## config.mk

```make
export PLATFORM = asap7
export DESIGN_NAME = phase_sequencer_flat
export DESIGN_NICKNAME = d
export VERILOG_FILES = /design/src/rtl/phase_sequencer_pkg.sv /design/src/rtl/phase_sequencer_if.sv /design/src/rtl/phase_tick_div.sv /design/src/rtl/phase_sequencer.sv /design/src/flat_wrapper.sv
export SDC_FILE = /design/constraint.sdc
export NUM_CORES = 1
export LEC_CHECK = 0
export BUFFER_PORTS_ARGS = -buffer_cell BUFx3_ASAP7_75t_R
export CAP_MARGIN = 20
export CELL_PAD_IN_SITES_DETAIL_PLACEMENT = 0
export CELL_PAD_IN_SITES_GLOBAL_PLACEMENT = 1
export CORE_UTILIZATION = 52
export CORNER = BC
export CTS_CLUSTER_SIZE = 20
export DETAILED_ROUTE_END_ITERATION = 10
export GPL_TIMING_DRIVEN = 0
export PLACE_DENSITY = 0.9
export SLEW_MARGIN = 5
export SYNTH_ARGS = -nofsm -noshare
export SYNTH_HDL_FRONTEND = slang
export SYNTH_HIERARCHICAL = 1
export SYNTH_MINIMUM_KEEP_SIZE = 0
export SYNTH_SLANG_ARGS = --single-unit
export TNS_END_PERCENT = 20
```

## constraint.sdc

```tcl
# times in ps, capacitances in fF
create_clock -name HF_CLK -period 685 [get_ports HF_CLK]
set_clock_uncertainty 5 [all_clocks]
set_input_delay 68.5 -clock HF_CLK [delete_from_list [all_inputs] [get_ports HF_CLK]]
set_output_delay 68.5 -clock HF_CLK [all_outputs]
set_load 0.5 [all_outputs]
```

## src/rtl/phase_sequencer_pkg.sv

```systemverilog
// Shared state encoding and field widths for the AFE phase sequencer.
package phase_sequencer_pkg;

  localparam int unsigned DIV1_W  = 12;
  localparam int unsigned P1CNT_W = 4;
  localparam int unsigned P2CNT_W = 10;
  localparam int unsigned NCH     = 8;
  localparam int unsigned CHW     = 3;

  typedef enum logic [1:0] {
    IDLE,
    PH1,
    PH2
  } state_e;

endpackage

```

## src/rtl/phase_sequencer_if.sv

```systemverilog
// Configuration inputs and phase/status outputs of the phase sequencer.
interface phase_sequencer_if #(
  parameter int unsigned NCH = phase_sequencer_pkg::NCH,
  parameter int unsigned CHW = phase_sequencer_pkg::CHW
);

  logic                                   ENSAMP;
  logic [phase_sequencer_pkg::DIV1_W-1:0]  PHASE1DIV1;
  logic [phase_sequencer_pkg::P1CNT_W-1:0] PHASE1COUNT;
  logic [phase_sequencer_pkg::P2CNT_W-1:0] PHASE2COUNT;
  logic [NCH-1:0]                          CHEN;

  logic                                   PHASE1;
  logic                                   PHASE2;
  logic [CHW-1:0]                          CHSEL;
  logic                                   SAMPLE_STROBE;
  logic                                   FRAME_DONE;
  logic                                   BUSY;

  modport master (
    output ENSAMP, PHASE1DIV1, PHASE1COUNT, PHASE2COUNT, CHEN,
    input  PHASE1, PHASE2, CHSEL, SAMPLE_STROBE, FRAME_DONE, BUSY
  );

  modport slave (
    input  ENSAMP, PHASE1DIV1, PHASE1COUNT, PHASE2COUNT, CHEN,
    output PHASE1, PHASE2, CHSEL, SAMPLE_STROBE, FRAME_DONE, BUSY
  );

endinterface

```

## src/rtl/phase_tick_div.sv

```systemverilog
// Phase-1 tick divider: one-cycle tick every div+1 enabled cycles.
module phase_tick_div
  import phase_sequencer_pkg::*;
(
  input  logic              HF_CLK,
  input  logic              NRST,
  input  logic              en,
  input  logic              clr,
  input  logic [DIV1_W-1:0] div,
  output logic              tick
);

  logic [DIV1_W-1:0] cnt_q;

  assign tick = en && (cnt_q == div);

  always_ff @(posedge HF_CLK or negedge NRST) begin
    if (!NRST) begin
      cnt_q <= '0;
    end else if (clr) begin
      cnt_q <= '0;
    end else if (en) begin
      cnt_q <= tick ? '0 : cnt_q + 1'b1;
    end
  end

endmodule

```

## src/rtl/phase_sequencer.sv

```systemverilog
// Per-channel AFE settle (PH1) / ADC convert (PH2) sequencer over enabled channels.
module phase_sequencer #(
  parameter int unsigned NCH = phase_sequencer_pkg::NCH,
  parameter int unsigned CHW = phase_sequencer_pkg::CHW
) (
  input logic              HF_CLK,
  input logic              NRST,
  phase_sequencer_if.slave bus
);

  import phase_sequencer_pkg::*;

  state_e               state_q, state_d;
  logic [CHW-1:0]       chsel_q, chsel_d;
  logic [NCH-1:0]       chen_sh_q, chen_sh_d;
  logic [DIV1_W-1:0]    div_sh_q, div_sh_d;
  logic [P1CNT_W-1:0]   p1_sh_q, p1_sh_d;
  logic [P2CNT_W-1:0]   p2_sh_q, p2_sh_d;
  logic [P1CNT_W-1:0]   p1_cnt_q, p1_cnt_d;
  logic [P2CNT_W-1:0]   p2_cnt_q, p2_cnt_d;
  logic                 phase1_q, phase1_d;
  logic                 phase2_q, phase2_d;
  logic                 strobe_q, strobe_d;
  logic                 frame_q, frame_d;
  logic                 busy_q, busy_d;

  logic                 tick;
  logic [CHW-1:0]       next_ch, lowest_ch, idx;
  logic                 last_ch;

  phase_tick_div u_tick_div (
    .HF_CLK (HF_CLK),
    .NRST   (NRST),
    .en     (state_q == PH1),
    .clr    (state_q != PH1),
    .div    (div_sh_q),
    .tick   (tick)
  );

  // Circular search from chsel+1; the current channel is found last, so a single
  // enabled channel maps onto itself.
  always_comb begin
    next_ch = chsel_q;
    idx     = '0;
    for (int i = NCH; i >= 1; i--) begin
      idx = CHW'((int'(chsel_q) + i) % NCH);
      if (chen_sh_q[idx]) next_ch = idx;
    end
  end

  always_comb begin
    lowest_ch = '0;
    for (int i = NCH - 1; i >= 0; i--) begin
      if (bus.CHEN[i]) lowest_ch = CHW'(i);
    end
  end

  assign last_ch = ((chen_sh_q >> chsel_q) == NCH'(1));

  always_comb begin
    state_d   = state_q;
    chsel_d   = chsel_q;
    chen_sh_d = chen_sh_q;
    div_sh_d  = div_sh_q;
    p1_sh_d   = p1_sh_q;
    p2_sh_d   = p2_sh_q;
    p1_cnt_d  = '0;
    p2_cnt_d  = '0;
    phase1_d  = 1'b0;
    phase2_d  = 1'b0;
    strobe_d  = 1'b0;
    frame_d   = 1'b0;
    unique case (state_q)
      IDLE: begin
        if (bus.ENSAMP && (|bus.CHEN)) begin
          state_d   = PH1;
          chsel_d   = lowest_ch;
          chen_sh_d = bus.CHEN;
          div_sh_d  = bus.PHASE1DIV1;
          p1_sh_d   = bus.PHASE1COUNT;
          p2_sh_d   = bus.PHASE2COUNT;
          phase1_d  = 1'b1;
        end
      end
      PH1: begin
        if (!bus.ENSAMP) begin
          state_d = IDLE;
        end else if (tick && (p1_cnt_q == p1_sh_q)) begin
          state_d  = PH2;
          phase2_d = 1'b1;
          strobe_d = (p2_sh_q == '0);
          frame_d  = strobe_d && last_ch;
        end else begin
          phase1_d = 1'b1;
          p1_cnt_d = tick ? p1_cnt_q + 1'b1 : p1_cnt_q;
        end
      end
      PH2: begin
        if (!bus.ENSAMP) begin
          state_d = IDLE;
        end else if (p2_cnt_q == p2_sh_q) begin
          state_d  = PH1;
          chsel_d  = next_ch;
          phase1_d = 1'b1;
        end else begin
          p2_cnt_d = p2_cnt_q + 1'b1;
          phase2_d = 1'b1;
          // Strobe is registered, so flag it one cycle ahead of the last PH2 cycle.
          strobe_d = (p2_cnt_d == p2_sh_q);
          frame_d  = strobe_d && last_ch;
        end
      end
      default: state_d = IDLE;
    endcase
    busy_d = (state_d != IDLE);
  end

  always_ff @(posedge HF_CLK or negedge NRST) begin
    if (!NRST) begin
      state_q   <= IDLE;
      chsel_q   <= '0;
      chen_sh_q <= '0;
      div_sh_q  <= '0;
      p1_sh_q   <= '0;
      p2_sh_q   <= '0;
      p1_cnt_q  <= '0;
      p2_cnt_q  <= '0;
      phase1_q  <= 1'b0;
      phase2_q  <= 1'b0;
      strobe_q  <= 1'b0;
      frame_q   <= 1'b0;
      busy_q    <= 1'b0;
    end else begin
      state_q   <= state_d;
      chsel_q   <= chsel_d;
      chen_sh_q <= chen_sh_d;
      div_sh_q  <= div_sh_d;
      p1_sh_q   <= p1_sh_d;
      p2_sh_q   <= p2_sh_d;
      p1_cnt_q  <= p1_cnt_d;
      p2_cnt_q  <= p2_cnt_d;
      phase1_q  <= phase1_d;
      phase2_q  <= phase2_d;
      strobe_q  <= strobe_d;
      frame_q   <= frame_d;
      busy_q    <= busy_d;
    end
  end

  assign bus.PHASE1        = phase1_q;
  assign bus.PHASE2        = phase2_q;
  assign bus.CHSEL         = chsel_q;
  assign bus.SAMPLE_STROBE = strobe_q;
  assign bus.FRAME_DONE    = frame_q;
  assign bus.BUSY          = busy_q;

endmodule

```

## src/flat_wrapper.sv

```systemverilog
// flat-port wrapper written by rule: the top's interface ports become plain ports
module phase_sequencer_flat import phase_sequencer_pkg::*;
#(
  parameter int unsigned NCH = phase_sequencer_pkg::NCH,
  parameter int unsigned CHW = phase_sequencer_pkg::CHW
)
  (HF_CLK, NRST, bus_ENSAMP, bus_PHASE1DIV1, bus_PHASE1COUNT, bus_PHASE2COUNT, bus_CHEN, bus_PHASE1, bus_PHASE2, bus_CHSEL, bus_SAMPLE_STROBE, bus_FRAME_DONE, bus_BUSY);
  phase_sequencer_if #(.NCH(NCH), .CHW(CHW)) bus_i ();
  input logic HF_CLK;
  input logic NRST;
  input wire logic [$bits(bus_i.ENSAMP)-1:0] bus_ENSAMP;
  input wire logic [$bits(bus_i.PHASE1DIV1)-1:0] bus_PHASE1DIV1;
  input wire logic [$bits(bus_i.PHASE1COUNT)-1:0] bus_PHASE1COUNT;
  input wire logic [$bits(bus_i.PHASE2COUNT)-1:0] bus_PHASE2COUNT;
  input wire logic [$bits(bus_i.CHEN)-1:0] bus_CHEN;
  output wire logic [$bits(bus_i.PHASE1)-1:0] bus_PHASE1;
  output wire logic [$bits(bus_i.PHASE2)-1:0] bus_PHASE2;
  output wire logic [$bits(bus_i.CHSEL)-1:0] bus_CHSEL;
  output wire logic [$bits(bus_i.SAMPLE_STROBE)-1:0] bus_SAMPLE_STROBE;
  output wire logic [$bits(bus_i.FRAME_DONE)-1:0] bus_FRAME_DONE;
  output wire logic [$bits(bus_i.BUSY)-1:0] bus_BUSY;
  assign bus_i.ENSAMP = bus_ENSAMP;
  assign bus_i.PHASE1DIV1 = bus_PHASE1DIV1;
  assign bus_i.PHASE1COUNT = bus_PHASE1COUNT;
  assign bus_i.PHASE2COUNT = bus_PHASE2COUNT;
  assign bus_i.CHEN = bus_CHEN;
  assign bus_PHASE1 = bus_i.PHASE1;
  assign bus_PHASE2 = bus_i.PHASE2;
  assign bus_CHSEL = bus_i.CHSEL;
  assign bus_SAMPLE_STROBE = bus_i.SAMPLE_STROBE;
  assign bus_FRAME_DONE = bus_i.FRAME_DONE;
  assign bus_BUSY = bus_i.BUSY;
  phase_sequencer #(.NCH(NCH), .CHW(CHW)) u_core (.HF_CLK(HF_CLK), .NRST(NRST), .bus(bus_i));
endmodule
```

==> impl_metrics.yaml, run 1 <==
placement:
  place_ws_ps: 364
  place_area_um2: 76.9
  port_buffers: 43
  place_congestion: 0.578
  dp_hpwl_um: 1070
route:
  drtAntennaViolNets: 0
  drtIter0Drc: 119
  drc: 0
  first_pass_iters: 3
  wl_um: 1360
  avgViaCountPerCell: 7.02
  via_count: 4925
  wl_per_cell_um: 1.94
critical_path:
  cp.required_ps: 715
  setup.worst_path.start: "u_core/state_q[0]$_DFF_PN0_"
  reg2reg_depth: 11
  start_kind: "flip-flop"
  crit_fanout: 6
  end_kind: "flip-flop"
  critical_path.endpoint: "u_core/bus.FRAME_DONE$_DFF_PN0_"
  worst-setup-path-type: "reg2reg"
  reg2reg_slack_ps: 359
  r2r_start: "u_core/state_q[0]$_DFF_PN0_"
  r2r-end: "u_core/bus.FRAME_DONE$_DFF_PN0_"
  cp.arrival_ps: 356
power:
  sw_frac_of_total_pct: 37.4
  p_per_area_mw_per_mm2: 6350
  vdd.ir_drop.worst_mv: 1.61
  p_sw_w: 0.000187
  clkPwrFrac_pct: 21.7
  p_comb_share_pct: 47.4
  internal-power_w: 0.000312
  seq_power_share_pct: 30.8
  leakagePower_nw: 41.9
layout:
  nFillCells: 700
  fin_area_um2: 78.6
  areaGrowthSynthToFinish_pct: 15.8
  multi_input_area_um2: 37.9
  antenna_cells: 0
  seqCellArea_um2: 25.8
  layout_common_cells: "DFFASRHQNx1 (68), TIEHIx1 (68), INVx1 (48), BUFx3 (47), AND2x2 (45)"
  fin_nets: 652
  drive_above_1_share_pct: 39.2
timing:
  tightest_slew_ps: 167
  finalCritPeriodShare_pct: 47.6
  maxSlewViolCount: 0
  setup_ws_ps: 359
  rsz0062_at_grt: "false"
  period_minus_slack_ps: 326
  hold_viol_final: 0
  slew_headroom_pct: 47.7
  setup_tns_ps: 0
  final-setup-viol-count: 0
  max_freq_ghz: 3.07
floorplan:
  start_util_pct: 52.5
  fp.coreArea_um2: 129
  row_count: 42
  io_pins: 45
  die_w_um: 13.4
  die_h_um: 13.4
  die-area_um2: 180
min_path:
  hold_class: "in2reg"
grt:
  grt_pass1_wl_um: 2230
  grt_max_degree: 69
  gr-total-overflow: 0
  grt_pass1_vias: 4633
  grt.total_usage_pct: 9.67
yosys:
  ys.flop_type: "DFFASRHQNx1"
  yosysSeqAreaShare_pct: 38.0
  netlist_area_um2: 67.8
  yosys_warnings: 34
  async_flop_share_pct: 100
  synth_cells: 495
  syn_avg_cell_area_um2: 0.137
  synth_cell_type_count: 38
  ys_seq_elements: 68
clock_tree:
  cts_max_level: 3
  cts_tree: "built"
  clk_pin_slew_worst_paths_ps: 16
  ctsResizeCount: 0
  cts-root-buf: "BUFx4"
  clk_path_buf_depth: 2
  post_cts.repair.setup_buffers: 0
  hold_buffers: 0
  clk_latency_ps: 46
  cts_made_buffers: 9
  cts_num_sinks: 68
run_status:
  status: "complete, no violations"
flow_run:
  drv_cap: 0
## power groups by stage
stage	sequential [W]	combinational, W	clock (W)
CTS	0.000154	0.000235	0.000108
detailed placement	0.000156	0.000235	0
global route	0.000155	0.000246	0.000113
floorplan	0.000153	0.000203	0
finish	0.000154	0.000237	0.000108
global placement	0.000156	0.000233	0
## flip-flops by register name, summed over array words and instances (netlist names)
register                  count
u_core/bus.BUSY               1
u_core/bus.PHASE2             1
u_core/div_sh_q              12
u_core/chen_sh_q              8
u_core/bus.SAMPLE_STROBE      1
u_core/state_q                1
u_core/p1_sh_q                4
u_core/p1_cnt_q               4
u_core/p2_cnt_q              10
u_core/p2_sh_q               10
u_core/bus.FRAME_DONE         1
u_core/bus.CHSEL              3
u_core/u_tick_div/cnt_q      12
## through the flow
stage	hold slack (ps)	power [W]	util [%]	cells
after floorplan	38.1	0.000356	-	561
after global placement	39.2	0.000389	59.5	688
after detailed placement	41.2	0.000391	59.5	688
after CTS	26.5	0.000497	60.8	702
after global routing	24.8	0.000514	60.8	702
final	27.6	0.000499	60.8	702
## worst min-delay path by stage
stage | start | slack [ps] | cells after the start | endpoint
final | bus_PHASE1COUNT[1] | 28 | 2 | u_core/p1_sh_q[1]$_DFFE_PN0P_
after global routing | bus_PHASE1COUNT[1] | 25 | 2 | u_core/p1_sh_q[1]$_DFFE_PN0P_
after CTS | bus_PHASE1COUNT[0] | 27 | 2 | u_core/p1_sh_q[0]$_DFFE_PN0P_
after detailed placement | u_core/p1_cnt_q[2]$_DFFE_PN0P_ | 41 | 1 | u_core/p1_cnt_q[2]$_DFFE_PN0P_
after global placement | u_core/p1_cnt_q[2]$_DFFE_PN0P_ | 39 | 1 | u_core/p1_cnt_q[2]$_DFFE_PN0P_
after floorplan | u_core/p1_cnt_q[2]$_DFFE_PN0P_ | 38 | 1 | u_core/p1_cnt_q[2]$_DFFE_PN0P_
## cell type report
class	count	share of cell area (%)
Sequential cell	68	32.8
Clock buffer	13	2.00
Timing Repair Buffer	43	4.79
Clock inverter	1	0.0928
Tie cell	68	3.78
Multi-Input combinational cell	353	48.2
Buffer	23	2.45
Tap cell	84	3.12
Inverter	49	2.75
## layer usage
| layer | vias up | share of wire, % | GRT usage [%] | wire, um |
|---|---|---|---|---|
| M2 | 2744 | 37 | 21.7 | 507 |
| M1 | 1872 | - | - | - |
| M5 | 0 | 2.9 | 2.81 | 40 |
| M3 | 268 | 52 | 20.5 | 713 |
| M6 | 0 | 0 | 0 | 0 |
| M7 | - | 0 | 0 | 0 |
| M4 | 41 | 7.3 | 2.06 | 100 |
## worst max-delay path, cell delays in order (launching register included)
cell,delay (ps)
DFFASRHQNx1,58
INVx1,18
AND2x2,24
INVx1,17
OR5x1,33
OR3x1,23
INVx1,11
AND5x1,32
AND2x2,21
AND5x1,30
OA21x2,18
OA211x2,20
## synth_stat cells (4+ instances only)
master	number	share of area, %
OA211x2	21	3.6
NOR2x1	26	3.4
AND2x2	45	5.8
INVx1	48	3.1
OAI21x1	15	2.6
AOI21x1	10	1.7
AND3x1	23	3.0
XOR2x2	7	1.7
OR5x1	7	1.2
XNOR2x2	37	8.7
OR3x1	14	1.8
DFFASRHQNx1	68	38
OR2x2	13	1.7
BUFx3	4	0.52
BUFx2	16	1.7
AO21x1	41	5.3
OR4x1	12	1.8
AND4x1	7	1.1
NAND2x1	19	2.5
OA21x2	29	4.4
## cells by family (layout without fill, tap and decap cells)
group	Yosys count	count (layout)	synth area share (%)
buf+inv	72	129	6.02
other cells	2	68	0.129
flops	68	68	38.0
xor+xnor	44	44	10.4
simple gates	177	177	24.2
compound gates	132	132	21.2
(Power assumes the default switching activity.)
==> run 2: changes to the inputs <==
--- a/config.mk
+++ b/config.mk
@@ -9,12 +9,12 @@
 export CAP_MARGIN = 20
 export CELL_PAD_IN_SITES_DETAIL_PLACEMENT = 0
 export CELL_PAD_IN_SITES_GLOBAL_PLACEMENT = 1
-export CORE_UTILIZATION = 52
+export CORE_UTILIZATION = 44
 export CORNER = BC
 export CTS_CLUSTER_SIZE = 20
 export DETAILED_ROUTE_END_ITERATION = 10
 export GPL_TIMING_DRIVEN = 0
-export PLACE_DENSITY = 0.9
+export PLACE_DENSITY = 0.81
 export SLEW_MARGIN = 5
 export SYNTH_ARGS = -nofsm -noshare
 export SYNTH_HDL_FRONTEND = slang
==> constraint.sdc (replaced) <==
# times in ps, capacitances in fF
create_clock -name HF_CLK -period 290 [get_ports HF_CLK]
set_clock_uncertainty 5 [all_clocks]
set_input_delay 29 -clock HF_CLK [delete_from_list [all_inputs] [get_ports HF_CLK]]
set_output_delay 29 -clock HF_CLK [all_outputs]
set_load 0.5 [all_outputs]
==> run 2 against run 1 <==
  * Largest cell class unchanged
  * Die area grew 15%
  * Cell count grew 10%
  * Critical path type unchanged
  * Register-to-register slack lost 350 ps
  * Largest power group unchanged
  * Utilization shrank 4.5 points
  * Hold slack lost 25 ps
  * Global-route usage shrank 0.97 points
  * Final area grew 7.7%
  * Sequential cell count is the same
  * Maximum frequency grew 14%
  * Clock power grew to 3.0 times the previous value
  * Critical path depth shrank 2
  * Sequential share of layout area shrank 2.3 points
==> impl_metrics.yaml, run 2 (synthesized netlist as in run 1, its figures left out) <==
run_status:
  status: "complete, no violations"
critical_path:
  reg2reg_slack_ps: 5
  crit_chain: "BUFx6f, OR5x1, OR3x2, OR3x2, XOR2x2, XOR2x2, AND4x1, OA21x2, OA211x2"
  crit_fanout: 5
  r2r_start: "u_core/p2_cnt_q[0]$_DFF_PN0_"
  cp.required_ps: 318
  worst-setup-path-type: "reg2reg"
  crit_slowest_cell: "DFFASRHQNx1"
  cp.arrival_ps: 312
  reg2reg_depth: 9
  start_kind: "flip-flop"
  end_kind: "flip-flop"
  r2r-end: "u_core/bus.FRAME_DONE$_DFF_PN0_"
  slowest_delay_ps: 44
clock_tree:
  cts_tree: "built"
  cts_max_level: 3
  cts-root-buf: "BUFx4"
  clk_latency_ps: 47
  clk_pin_slew_worst_paths_ps: 18
  cts_made_buffers: 9
  clk_path_buf_depth: 2
  cts_num_sinks: 68
layout:
  fin_nets: 714
  antenna_cells: 0
  top_regs: "u_core/div_sh_q (12), u_core/u_tick_div/cnt_q (12)"
  final_common_cell: "BUFx3"
  fin_area_um2: 84.6
  layout_common_cells: "BUFx3 (69), DFFASRHQNx1 (68), TIEHIx1 (68), BUFx2 (55), INVx1 (45)"
  final_util_pct: 56.3
  nFillCells: 842
  areaGrowthSynthToFinish_pct: 24.7
  final_cells: 772
  drive_above_1_share_pct: 45.5
power:
  p_per_area_mw_per_mm2: 15000
  seq_power_share_pct: 28.2
  internal-power_w: 0.000815
  p_comb_share_pct: 46.8
  leakagePower_nw: 47.5
  p_sw_w: 0.000455
  sw_frac_of_total_pct: 35.8
  vdd.ir_drop.worst_mv: 3.13
  clkPwrFrac_pct: 25.1
placement:
  port_buffers: 43
  dp_hpwl_um: 1080
  placed_cells: 694
  place_area_um2: 77.1
  place_ws_ps: -27.1
  place_congestion: 0.573
timing:
  tightest_slew_ps: 191
  maxSlewViolCount: 0
  slew_headroom_pct: 40.2
  rsz0062_at_grt: "false"
  setup_ws_ps: 5.08
  final-setup-viol-count: 0
  timing.hold.ws_ps: 2.27
  max_freq_ghz: 3.51
  period_minus_slack_ps: 285
  finalCritPeriodShare_pct: 98.2
  hold_viol_final: 0
floorplan:
  die_h_um: 14.4
  fp.coreArea_um2: 150
  die-area_um2: 208
  io_pins: 45
  row_count: 45
  die_w_um: 14.4
  start_util_pct: 45.2
grt:
  grt_max_degree: 69
  grt_pass1_wl_um: 2320
  gr-total-overflow: 0
  grt_pass1_vias: 4819
  grt.total_usage_pct: 8.70
route:
  via_count: 5183
  m4_length_um: 97
  drc: 0
  wl_um: 1440
  drtIter0Drc: 136
  wl_m3_um: 726
  first_pass_iters: 4
  wl_per_cell_um: 1.86
  avgViaCountPerCell: 6.71
  top_layer_used: "M5"
  drtAntennaViolNets: 0
  wl_m2_um: 569
flow_run:
  drv_cap: 0
min_path:
  hold_class: "in2async"
## run 2: cell type report
| type | count | area [um^2] | area share (%) |
|---|---|---|---|
| tie cells | 68 | 2.97 | 3.51 |
| clock buffers | 15 | 2.14 | 2.53 |
| inverters | 49 | 2.20 | 2.60 |
| multi-input cells | 353 | 38.2 | 45.1 |
| plain buffers | 23 | 2.04 | 2.41 |
| flip-flops and latches | 68 | 25.8 | 30.5 |
| clock inverters | 1 | 0.0875 | 0.103 |
| well taps | 90 | 2.62 | 3.10 |
| repair buffers | 105 | 8.59 | 10.1 |
## run 2: stage by stage
step | setup TNS, ps | total power [W]
global placement | -35.3 | 0.000920
floorplan | 0 | 0.000842
CTS | 0 | 0.00126
global route | 0 | 0.00131
finish | 0 | 0.00127
detailed placement | -50.9 | 0.000925
## run 2: worst max-delay path by stage
stage | cells after the start | start | slack (ps) | end
final | 9 | u_core/p2_cnt_q[0]$_DFF_PN0_ | 5 | u_core/bus.FRAME_DONE$_DFF_PN0_
after floorplan | 11 | u_core/state_q[0]$_DFF_PN0_ | 0.4 | u_core/bus.FRAME_DONE$_DFF_PN0_
after global routing | 11 | u_core/state_q[0]$_DFF_PN0_ | 0.5 | u_core/bus.FRAME_DONE$_DFF_PN0_
after CTS | 10 | u_core/bus.CHSEL[0]$_DFFE_PN0P_ | 0.3 | u_core/bus.CHSEL[1]$_DFFE_PN0P_
after global placement | 11 | u_core/state_q[0]$_DFF_PN0_ | -24 | u_core/bus.FRAME_DONE$_DFF_PN0_
after detailed placement | 11 | u_core/state_q[0]$_DFF_PN0_ | -27 | u_core/bus.FRAME_DONE$_DFF_PN0_
## run 2: repair_timing
action	4_1_cts	5_1_grt
hold buffers	38	3
pin swaps	1	3
setup buffers	12	9
hold endpoints to repair	27	5
setup endpoints to repair	6	4
resized for setup	5	4
## run 2: worst max-delay path, delay by kind of cell (launching register included)
kind | cells | cell delay, ps
AO/OA/AOI/OAI | 2 | 37
XOR/XNOR | 2 | 51
buffers and inverters | 1 | 16
flip-flops | 1 | 44
AND/OR/NAND/NOR | 4 | 114
## run 2: per-layer routing
metal	vias to the layer above	GRT usage, %
M7	-	0
M3	293	17.9
M2	2850	19.6
M1	1998	-
M5	0	2.57
M6	0	0
M4	42	2.29
## run 2: power groups by stage
stage / combinational (W) / sequential, W / clock (W)
2_1_floorplan: 0.000480 / 0.000362 / 0
3_3_place_gp: 0.000551 / 0.000369 / 0
3_5_place_dp: 0.000555 / 0.000370 / 0
4_1_cts: 0.000581 / 0.000360 / 0.000321
5_1_grt: 0.000618 / 0.000361 / 0.000331
6_report: 0.000594 / 0.000358 / 0.000319
==> run 3: changes to the inputs <==
--- a/config.mk
+++ b/config.mk
@@ -9,6 +9,7 @@
 export CAP_MARGIN = 20
 export CELL_PAD_IN_SITES_DETAIL_PLACEMENT = 0
 export CELL_PAD_IN_SITES_GLOBAL_PLACEMENT = 1
+export CORE_MARGIN = 2
 export CORE_UTILIZATION = 44
 export CORNER = BC
 export CTS_CLUSTER_SIZE = 20
==> run 3 against run 2 <==
  * Cell count fell by 0.13%
  * Sequential share of layout area up 0.18 points
  * Critical path type unchanged
  * Maximum frequency grew 0.20%
  * Clock power fell by 22%
  * Power shrank 4.9%
  * Sequential power barely moved
  * Global-route usage fell by 2.0 points
  * Sequential cell count unchanged
  * Critical endpoint unchanged
  * Critical path depth is the same
  * Non-clock buffer count did not move
  * Hold slack worse by 0.50 ps
  * First-iteration DRC count decreased by 2.9%
==> impl_metrics.yaml, run 3 (synthesized netlist as in run 1, its figures left out) <==
layout:
  areaGrowthSynthToFinish_pct: 24.0
  antenna_cells: 0
  fin_nets: 714
  nFillCells: 813
  final_cells: 771
  drive_above_1_share_pct: 45.5
  layout_common_cells: "DFFASRHQNx1 (68), TIEHIx1 (68), BUFx3 (67), BUFx2 (56)"
  final_util_pct: 56.2
  top_regs: "u_core/div_sh_q (12), u_core/u_tick_div/cnt_q (12)"
grt:
  grt_pass1_wl_um: 2330
  grt_pass1_vias: 4762
  grt.total_usage_pct: 6.69
  grt_max_degree: 69
  gr-total-overflow: 0
placement:
  place_ws_ps: -27.3
  place_congestion: 0.582
  dp_hpwl_um: 1120
  port_buffers: 43
  placed_cells: 694
critical_path:
  crit_fanout: 9
  critical_path.endpoint: "u_core/bus.FRAME_DONE$_DFF_PN0_"
  cp.required_ps: 319
  r2r_start: "u_core/p2_cnt_q[0]$_DFF_PN0_"
  cp.arrival_ps: 314
  reg2reg_slack_ps: 6
  crit_slowest_cell: "DFFASRHQNx1"
  start_kind: "flip-flop"
  end_kind: "flip-flop"
  r2r-end: "u_core/bus.FRAME_DONE$_DFF_PN0_"
  setup.worst_path.start: "u_core/p2_cnt_q[0]$_DFF_PN0_"
  crit_chain: "BUFx6f, OR5x1, OR3x2, OR3x2, XOR2x2, XOR2x2, AND4x1, OA21x2, OA211x2"
  reg2reg_depth: 9
  worst-setup-path-type: "reg2reg"
  slowest_delay_ps: 43
route:
  wl_m2_um: 552
  wl_um: 1480
  via_count: 5226
  first_pass_iters: 3
  wl_m3_um: 747
  avgViaCountPerCell: 6.78
  drc: 0
  m4_length_um: 129
  drtAntennaViolNets: 0
  wl_per_cell_um: 1.92
  drtIter0Drc: 132
floorplan:
  start_util_pct: 45.4
  die_h_um: 16.4
  row_count: 45
  fp.coreArea_um2: 150
  die_w_um: 16.4
  io_pins: 45
  die-area_um2: 270
timing:
  period_minus_slack_ps: 284
  hold_viol_final: 0
  setup_tns_ps: 0
  final-setup-viol-count: 0
  max_freq_ghz: 3.52
  maxSlewViolCount: 0
  slew_headroom_pct: 45.6
  setup_ws_ps: 5.66
  tightest_slew_ps: 174
  finalCritPeriodShare_pct: 98.0
run_status:
  status: "complete, no violations"
clock_tree:
  cts_made_buffers: 9
  cts_max_level: 3
  clk_path_buf_depth: 2
  clk_pin_slew_worst_paths_ps: 16
  cts_num_sinks: 68
  cts_tree: "built"
  clk_latency_ps: 47
  cts-root-buf: "BUFx4"
power:
  p_per_area_mw_per_mm2: 14400
  vdd.ir_drop.worst_mv: 3.04
  leakagePower_nw: 46.7
  power_w: 0.00121
min_path:
  worstHoldPathCells: 4
  hp-start: "bus_CHEN[5]"
  hold_class: "in2reg"
flow_run:
  drv_cap: 0
[run 3: changes by cell type in the layout (fill, tap and decap cells not counted), sizes merged]
cell / previous run / this run
INV: 50 / 52
BUF: 143 / 140
[run 3: how the worst min path moves through the flow]
stage                                      endpoint  slack [ps]
floorplan                 u_core/bus.BUSY$_DFF_PN0_           7
global placement      u_core/p2_sh_q[4]$_DFFE_PN0P_          38
detailed placement    u_core/p2_sh_q[9]$_DFFE_PN0P_          38
CTS                 u_core/chen_sh_q[5]$_DFFE_PN0P_        0.01
global route          u_core/p2_sh_q[1]$_DFFE_PN0P_        0.05
finish              u_core/chen_sh_q[5]$_DFFE_PN0P_           2
[run 3: timing repair]
action,in CTS,in global routing
pin swaps,6,3
setup buffers,17,4
resized for setup,4,5
hold endpoints to repair,26,5
hold buffers,35,5
endpoints found under the setup margin,6,4
cloned,0,1
[run 3: layout make-up]
type / count / area (um^2) / share of cell area (%)
Multi-Input combinational cell: 353 / 38.1 / 45.3
Sequential cell: 68 / 25.8 / 30.6
Timing Repair Buffer: 105 / 8.70 / 10.3
Tie cell: 68 / 2.97 / 3.54
Tap cell: 90 / 2.62 / 3.12
Inverter: 49 / 2.22 / 2.63
Buffer: 23 / 2.04 / 2.43
Clock buffer: 12 / 1.40 / 1.66
Clock inverter: 3 / 0.248 / 0.295
[run 3: stage by stage]
step | hold WS [ps] | instance area [um^2]
2_1_floorplan | 7.10 | 70.7
3_3_place_gp | 37.9 | 77.1
3_5_place_dp | 38.2 | 77.1
4_1_cts | 0.0103 | 83.0
5_1_grt | 0.0474 | 84.1
6_report | 1.77 | 84.1
[run 3: critical path: cells and delay by family, from the launching register on]
| family | cells | cell delay [ps] |
|---|---|---|
| buffers and inverters | 1 | 18 |
| flip-flops | 1 | 43 |
| AND/OR/NAND/NOR | 4 | 114 |
| XOR/XNOR | 2 | 51 |
| AO/OA/AOI/OAI | 2 | 38 |
[run 3: power by group]
| part | internal (W) | leakage, nW | switching [W] |
|---|---|---|---|
| combinational | 0.000316 | 38.0 | 0.000286 |
| sequential | 0.000314 | 7.41 | 0.0000422 |
| clock | 0.000123 | 1.29 | 0.000127 |
[run 3: per-layer routing]
metal  up-vias  GRT usage, %  share of wire (%)
M5           0          2.22                3.4
M3         292          14.0                 51
M1        1997             -                  -
M6           0             0                  0
M2        2894          14.7                 37
M7           -             0                  0
M4          43          1.55                8.7
